<file path="config.mk">
export PLATFORM = asap7
export DESIGN_NAME = dm_lsu_flat
export DESIGN_NICKNAME = d
export VERILOG_FILES = /design/src/rtl/dm_lsu_if.sv /design/src/rtl/dm_lsu.sv /design/src/flat_wrapper.sv
export SDC_FILE = /design/constraint.sdc
export NUM_CORES = 2
export LEC_CHECK = 0
export BUFFER_PORTS_ARGS = -buffer_cell BUFx4_ASAP7_75t_R
export CAP_MARGIN = 20
export CORE_MARGIN = 1.2
export CORE_UTILIZATION = 60
export CORNER = TC
export DETAILED_ROUTE_END_ITERATION = 7
export GPL_TIMING_DRIVEN = 0
export PLACE_DENSITY = 0.75
export RECOVER_POWER = 100
export SETUP_SLACK_MARGIN = 20.0
export SLEW_MARGIN = 20
export SYNTH_ARGS = -nofsm -noshare
export SYNTH_HDL_FRONTEND = slang
export SYNTH_SLANG_ARGS = --single-unit
</file>
<file path="constraint.sdc">
# times in ps, capacitances in fF
create_clock -name clk -period 445 [get_ports clk]
set_clock_uncertainty 15 [all_clocks]
set_input_delay 66.75 -clock clk [delete_from_list [all_inputs] [get_ports clk]]
set_output_delay 66.75 -clock clk [all_outputs]
set_load 5 [all_outputs]
</file>
<file path="src/rtl/dm_lsu_if.sv">
// dm_lsu_if: request/response bundle between a core-side master and the
// dm_lsu data-memory load/store unit. clk/rstn are plain module ports.
interface dm_lsu_if;
    logic        req;
    logic        we;
    logic [31:0] addr;
    logic [1:0]  size;
    logic        uns;
    logic [31:0] wdata;
    logic        ready;
    logic        rvalid;
    logic [31:0] rdata;
    logic        err;

    modport master (
        output req, we, addr, size, uns, wdata,
        input  ready, rvalid, rdata, err
    );

    modport slave (
        input  req, we, addr, size, uns, wdata,
        output ready, rvalid, rdata, err
    );
endinterface

</file>
<file path="src/rtl/dm_lsu.sv">
// dm_lsu: single-port data-memory load/store unit with byte/half/word access,
// sign/zero extension and LAT read wait states (IDLE -> WAIT -> RESP).
// Optional feature macro: DM_MISALIGN_TRAP_EN
//   defined   -> misaligned requests are trapped (no write, err=1, rdata=0)
//   undefined -> misaligned low address bits are cleared, err stays 0
module dm_lsu #(
    parameter int AW  = 7,
    parameter int LAT = 1
) (
    input  logic     clk,
    input  logic     rstn,
    dm_lsu_if.slave  bus
);
    localparam int          DEPTH    = 1 << AW;
    localparam int          LAT_M1_I = (LAT > 0) ? (LAT - 1) : 0;
    localparam logic [1:0]  LAT_M1   = LAT_M1_I[1:0];

    typedef enum logic [1:0] {
        IDLE = 2'd0,
        WAIT = 2'd1,
        RESP = 2'd2
    } state_t;

    // Memory is never reset; the first four words carry fixed start values.
    logic [31:0] mem_r [DEPTH] = '{0: 32'd2, 1: 32'd4, 2: 32'd8, 3: 32'd3, default: 32'd0};

    state_t      state_r;
    logic [1:0]  cnt_r;
    logic        ready_r;
    logic        rvalid_r;
    logic [31:0] rdata_r;
    logic        err_r;
    logic [31:0] word_r;
    logic [1:0]  off_r;
    logic [1:0]  size_r;
    logic        uns_r;

    logic [AW-1:0] idx_s;
    logic [1:0]    off_s;
    logic          trap_s;
    logic          accept_s;
    logic          st_en_s;
    logic [3:0]    be_s;
    logic [31:0]   wrep_s;
    logic          unused_s;

    // Byte-lane enables for a store of the given size at the given offset.
    function automatic logic [3:0] be_of(input logic [1:0] off, input logic [1:0] sz);
        logic [3:0] be;
        case (sz)
            2'b00:   be = 4'b0001 << off;
            2'b01:   be = off[1] ? 4'b1100 : 4'b0011;
            default: be = 4'b1111;
        endcase
        return be;
    endfunction

    // Extract byte/half from a word and sign- or zero-extend it.
    function automatic logic [31:0] fmt_load(input logic [31:0] w, input logic [1:0] off,
                                             input logic [1:0] sz, input logic u);
        logic [7:0]  b;
        logic [15:0] h;
        logic [31:0] r;
        b = w[{off, 3'b000} +: 8];
        h = off[1] ? w[31:16] : w[15:0];
        case (sz)
            2'b00:   r = {{24{b[7] & ~u}}, b};
            2'b01:   r = {{16{h[15] & ~u}}, h};
            default: r = w;
        endcase
        return r;
    endfunction

    assign idx_s    = bus.addr[AW+1:2];
    assign unused_s = ^bus.addr[31:AW+2];
    assign accept_s = bus.req & ready_r & rstn;
    assign st_en_s  = accept_s & bus.we & ~trap_s;
    assign be_s     = be_of(off_s, bus.size);

    // Effective byte offset and misalignment trap decision.
    always_comb begin
        off_s  = bus.addr[1:0];
        trap_s = 1'b0;
`ifdef DM_MISALIGN_TRAP_EN
        case (bus.size)
            2'b00:   trap_s = 1'b0;
            2'b01:   trap_s = bus.addr[0];
            default: trap_s = (bus.addr[1:0] != 2'b00);
        endcase
`else
        case (bus.size)
            2'b00:   off_s = bus.addr[1:0];
            2'b01:   off_s = {bus.addr[1], 1'b0};
            default: off_s = 2'b00;
        endcase
`endif
    end

    // Replicate narrow store data across all lanes; byte enables pick the target.
    always_comb begin
        wrep_s = bus.wdata;
        case (bus.size)
            2'b00:   wrep_s = {4{bus.wdata[7:0]}};
            2'b01:   wrep_s = {2{bus.wdata[15:0]}};
            default: wrep_s = bus.wdata;
        endcase
    end

    // Store path: write selected byte lanes on the acceptance edge.
    always_ff @(posedge clk) begin
        if (st_en_s) begin
            for (int i = 0; i < 4; i++) begin
                if (be_s[i]) begin
                    mem_r[idx_s][8*i +: 8] <= wrep_s[8*i +: 8];
                end
            end
        end
    end

    // Control FSM with registered ready/rvalid/rdata/err.
    always_ff @(posedge clk or negedge rstn) begin
        if (!rstn) begin
            state_r  <= IDLE;
            cnt_r    <= 2'd0;
            ready_r  <= 1'b1;
            rvalid_r <= 1'b0;
            rdata_r  <= 32'd0;
            err_r    <= 1'b0;
            word_r   <= 32'd0;
            off_r    <= 2'd0;
            size_r   <= 2'd0;
            uns_r    <= 1'b0;
        end else begin
            case (state_r)
                IDLE: begin
                    if (accept_s) begin
                        word_r  <= mem_r[idx_s];
                        off_r   <= off_s;
                        size_r  <= bus.size;
                        uns_r   <= bus.uns;
                        ready_r <= 1'b0;
                        if (trap_s) begin
                            state_r  <= RESP;
                            rvalid_r <= 1'b1;
                            rdata_r  <= 32'd0;
                            err_r    <= 1'b1;
                        end else if (bus.we) begin
                            state_r  <= RESP;
                            rvalid_r <= 1'b1;
                            rdata_r  <= 32'd0;
                            err_r    <= 1'b0;
                        end else if (LAT == 0) begin
                            state_r  <= RESP;
                            rvalid_r <= 1'b1;
                            rdata_r  <= fmt_load(mem_r[idx_s], off_s, bus.size, bus.uns);
                            err_r    <= 1'b0;
                        end else begin
                            state_r <= WAIT;
                            cnt_r   <= LAT_M1;
                        end
                    end
                end
                WAIT: begin
                    if (cnt_r == 2'd0) begin
                        state_r  <= RESP;
                        rvalid_r <= 1'b1;
                        rdata_r  <= fmt_load(word_r, off_r, size_r, uns_r);
                        err_r    <= 1'b0;
                    end else begin
                        cnt_r <= cnt_r - 2'd1;
                    end
                end
                RESP: begin
                    state_r  <= IDLE;
                    ready_r  <= 1'b1;
                    rvalid_r <= 1'b0;
                    rdata_r  <= 32'd0;
                    err_r    <= 1'b0;
                end
                default: begin
                    state_r  <= IDLE;
                    cnt_r    <= 2'd0;
                    ready_r  <= 1'b1;
                    rvalid_r <= 1'b0;
                    rdata_r  <= 32'd0;
                    err_r    <= 1'b0;
                end
            endcase
        end
    end

    assign bus.ready  = ready_r;
    assign bus.rvalid = rvalid_r;
    assign bus.rdata  = rdata_r;
    assign bus.err    = err_r;
endmodule

</file>
<file path="src/flat_wrapper.sv">
// flat-port wrapper written by rule: the top's interface ports become plain ports
module dm_lsu_flat 
#(
    parameter int AW  = 7,
    parameter int LAT = 1
)
  (clk, rstn, bus_req, bus_we, bus_addr, bus_size, bus_uns, bus_wdata, bus_ready, bus_rvalid, bus_rdata, bus_err);
  dm_lsu_if bus_i ();
  input  logic clk;
  input  logic rstn;
  input wire logic [$bits(bus_i.req)-1:0] bus_req;
  input wire logic [$bits(bus_i.we)-1:0] bus_we;
  input wire logic [$bits(bus_i.addr)-1:0] bus_addr;
  input wire logic [$bits(bus_i.size)-1:0] bus_size;
  input wire logic [$bits(bus_i.uns)-1:0] bus_uns;
  input wire logic [$bits(bus_i.wdata)-1:0] bus_wdata;
  output wire logic [$bits(bus_i.ready)-1:0] bus_ready;
  output wire logic [$bits(bus_i.rvalid)-1:0] bus_rvalid;
  output wire logic [$bits(bus_i.rdata)-1:0] bus_rdata;
  output wire logic [$bits(bus_i.err)-1:0] bus_err;
  assign bus_i.req = bus_req;
  assign bus_i.we = bus_we;
  assign bus_i.addr = bus_addr;
  assign bus_i.size = bus_size;
  assign bus_i.uns = bus_uns;
  assign bus_i.wdata = bus_wdata;
  assign bus_ready = bus_i.ready;
  assign bus_rvalid = bus_i.rvalid;
  assign bus_rdata = bus_i.rdata;
  assign bus_err = bus_i.err;
  dm_lsu #(.AW(AW), .LAT(LAT)) u_core (.clk(clk), .rstn(rstn), .bus(bus_i));
endmodule
</file>
==> flow_summary.toml <==
[status]
status = "finished with violations"
violations = "max-slew violations, negative setup slack"

[worst_setup_path]
cp.required_ps = 546
critPathMaxFanout = 10
crit_top_cell = "BUFx4f"
crit_chain = "BUFx2 > INVx3 > AND2x2 > BUFx4f > BUFx4f > BUFx12f > AO22x1 > AO21x1 > AOI221x1 > AOI22x1"
worstRegToRegCells = 12
regToRegStartpoint = "u_core.bus.ready"
cp-start-kind = "input pin"
critical_path_arrival_ps = 620
rrSetupSlack_ps = -12
path_class = "input pin to flop"
crit_path_end_kind = "flop"
crit_slowest_cell = "AOI221x1"
cp_slowest_stage_delay_ps = 66
worstReg2RegEnd = "u_core.mem_r[73][14]"

[finish]
drive_gt1_share_pct = 37.8
syn_to_final_growth_pct = 7.77
regArea_um2 = 1220
antenna_cells = 0
multi_input_area_um2 = 1320
stdcell_count = 21800
finalNetCount = 20900
fillers = 23400

[pwr]
ir_drop_uv = 5010
pwr-share-clk_pct = 38.7
p_leak_nw = 3120
share_seq_of_total_power_pct = 45.4
p_sw_mw = 7.38
power_density_nw_per_um2 = 8890
power_mw = 26.4
intPower_mw = 19.0
switching_share_pct = 27.9
power_frac_comb_pct = 15.9

[sta]
tightest_slew_ps = 356
finalCriticalPeriod_ps = 519
setup_ws_ps = -74.1
grt_setup_unrepaired = "yes"
finalSetupViolCount = 1440
final_max_slew_viol_count = 56
timing.final.crit_share_pct = 117
max_slew_margin_pct = -11.1
max_freq_mhz = 1930
hold_viol = 0

[drt]
drc = 0
ant_nets = 0
vias = 252000
drt_wl_total_um = 158000
via_per_inst = 11.6
drtPass1Iterations = 8
wire_per_inst_um = 7.24
drtIter0Drc = 9402

[logic_synthesis]
yosysSeqAreaShare_pct = 44.3
synthFlopType = "DFFHQNx1"
netlist_area_um2 = 2760
syn_inst = 20300
synth_comb_area_leader = "compound AO/OA/AOI/OAI gates"
yosysWarnings = 1
synth.distinct_cells = 49
synth_compound_area_share_pct = 28.3
ys_top_cells_by_area = "DFFHQNx1 43%, OA21x2 11%, NAND2x1 10%, AO21x1 6.2%, NOR2x1 4.2%"
avgSynthCellArea_um2 = 0.136
ys_ff_latch = 4171
synth_fa_ha_area_share_pct = 0
yosys.area.top_type_share_pct = 43.3
yosysTopAreaCell = "DFFHQNx1"
async_flop_share_pct = 1.80
synthSimpleGateAreaFrac_pct = 19.5
synth_xor_area_share_pct = 0

[clock_tree]
h-tree-depth = 4
cts-root-buf = "BUFx16f"
clkSinkCount = 4171
cts_max_path_buffers = 4
clk_latency_ps = 156
cts_tree = "done"
path_clk_slew_ps = 17
cts_buffers = 220

[worst_hold_path]
min_from = "bus_addr[1]"
min_path_type = "input pin to flop"
min_path_cells = 4
min_to = "u_core.off_r[1]"

[global_routing]
overflow = 0
grt_pass1_vias = 181000
grt_pass1_wl_um = 189000
grt_usage_pct = 36.1
grt_max_degree = 75

[floorplanning]
die_w_um = 70.2
rows = 250
initial_core_util_pct = 60.3
core_area_um2 = 4570
fp.dieH_um = 70.2
die-area_um2 = 4930
ios = 106

[flow_run]
maxCapViolCount = 0

[placement]
post-place-cells = 21200
gp_congestion = 0.837
place_hpwl_um = 107000
io_buffers = 77
dp_slack_ps = -331
[state kept, by name, summed over array words and instances (netlist names)]
| signal | cells |
|---|---|
| u_core.mem_r | 4096 |
| u_core.bus.rdata | 32 |
| u_core.word_r | 32 |
| u_core.cnt_r | 2 |
| u_core.off_r | 2 |
| u_core.size_r | 2 |
| u_core.state_r | 2 |
| u_core.bus.ready | 1 |
| u_core.bus.rvalid | 1 |
| u_core.uns_r | 1 |
[worst max path at each step]
stage                           startpoint                   end  cells after the start
final                          bus_addr[6]      u_core.word_r[5]                     10
after global routing      u_core.bus.ready  u_core.mem_r[57][22]                     12
after CTS                      bus_addr[3]      u_core.word_r[8]                     12
after detailed placement       bus_addr[3]      u_core.word_r[8]                     11
after global placement         bus_addr[5]      u_core.word_r[8]                     10
after floorplan                bus_addr[5]  u_core.mem_r[51][30]                     11
[critical path: cells and delay by family]
family,cells,cell delay [ps]
buffers and inverters,5,227
AOI/OAI and AO/OA,4,173
and+or+nand+nor,1,48
[what timing repair did]
action                      CTS  global route
hold buffers                 47             0
gates cloned                  7            14
setup buffers                25           131
setup endpoints to repair  3944          1440
hold endpoints to repair    215             0
pin swaps                    22            28
[Yosys cell counts (all sizes together) (18+ instances only)]
master and n:
AO21 1963, DFFHQN 4096, OA22 527, INV 609
OA21 2868, AO221 183, AO22 63, OR5 19
AO32 25, AO33 18, OR2 99, OA222 294
OAI22 415, AOI21 23, OR4 133, NOR2 1316
AND2 469, AND4 110, NAND2 3207, DFFASRHQN 75
OR3 490, AND3 206, BUF 2345, OAI21 87
OA211 530
[cell families after synthesis]
family                 Yosys count
other                            2
and+or+nand+nor               6072
AOI/OAI and AO/OA             7069
DFF                           4171
buffers and inverters         2954
[through the flow]
step | util (%) | TNS, ps | hold slack [ps] | instance area, um^2
6_report | 65.0 | -21383 | 19.2 | 2970
3_5_place_dp | 61.1 | -613738 | 42.1 | 2790
5_1_grt | 65.0 | -18.9 | 16.6 | 2970
2_1_floorplan | - | 0 | 25.1 | 2760
3_3_place_gp | 61.0 | -609255 | 41.8 | 2790
4_1_cts | 64.4 | -6.07 | 0.391 | 2940
[area by class of cell]
cell class	instances	area share, %
clock buffers	356	3.97
tie cells	76	0.112
repair buffers	304	0.998
flip-flops and latches	4171	41.1
clock inverters	46	0.165
multi-input cells	13100	44.4
well taps	752	0.737
plain buffers	2342	7.55
inverters	609	0.901
[power by group through the flow]
stage / Clock, mW / Sequential, mW / Combinational (mW)
6_report: 10.2 / 12.0 / 4.21
5_1_grt: 10.2 / 12.0 / 4.00
4_1_cts: 9.89 / 12.0 / 3.82
3_5_place_dp: 0 / 12.4 / 3.74
3_3_place_gp: 0 / 12.4 / 3.73
2_1_floorplan: 0 / 12.3 / 2.38
[cell usage in the layout (no fill, tap or decap), types with 40 or more instances in the layout]
| master | count |
|---|---|
| DFFHQNx1 | 4096 |
| NAND2x1 | 3167 |
| OA21x2 | 2868 |
| AO21x1 | 1961 |
| NOR2x1 | 1312 |
| BUFx2 | 1009 |
| BUFx3 | 989 |
| INVx1 | 604 |
| OA211x2 | 530 |
| OA22x2 | 527 |
| OR3x1 | 487 |
| AND2x2 | 462 |
| OAI22x1 | 415 |
| OA222x2 | 294 |
| BUFx4f | 289 |
| BUFx6f | 246 |
| BUFx24 | 220 |
| AND3x1 | 204 |
| AO221x1 | 179 |
| OR4x1 | 132 |
| AND4x1 | 110 |
| BUFx4 | 101 |
| OR2x2 | 99 |
| OAI21x1 | 87 |
| BUFx12f | 75 |
| DFFASRHQNx1 | 75 |
| TIEHIx1 | 75 |
| AO22x1 | 63 |
| BUFx10 | 49 |
| NAND2x2 | 40 |
[per-layer routing]
layer	track usage, %	vias up	wire, um
M1	-	70500	-
M2	58.6	129000	32600
M3	55.2	37700	56200
M4	37.3	10900	40800
M5	26.7	3311	20100
M6	8.57	354	7090
M7	1.74	-	1160
No activity file was read; power rests on OpenSTA's default activity.
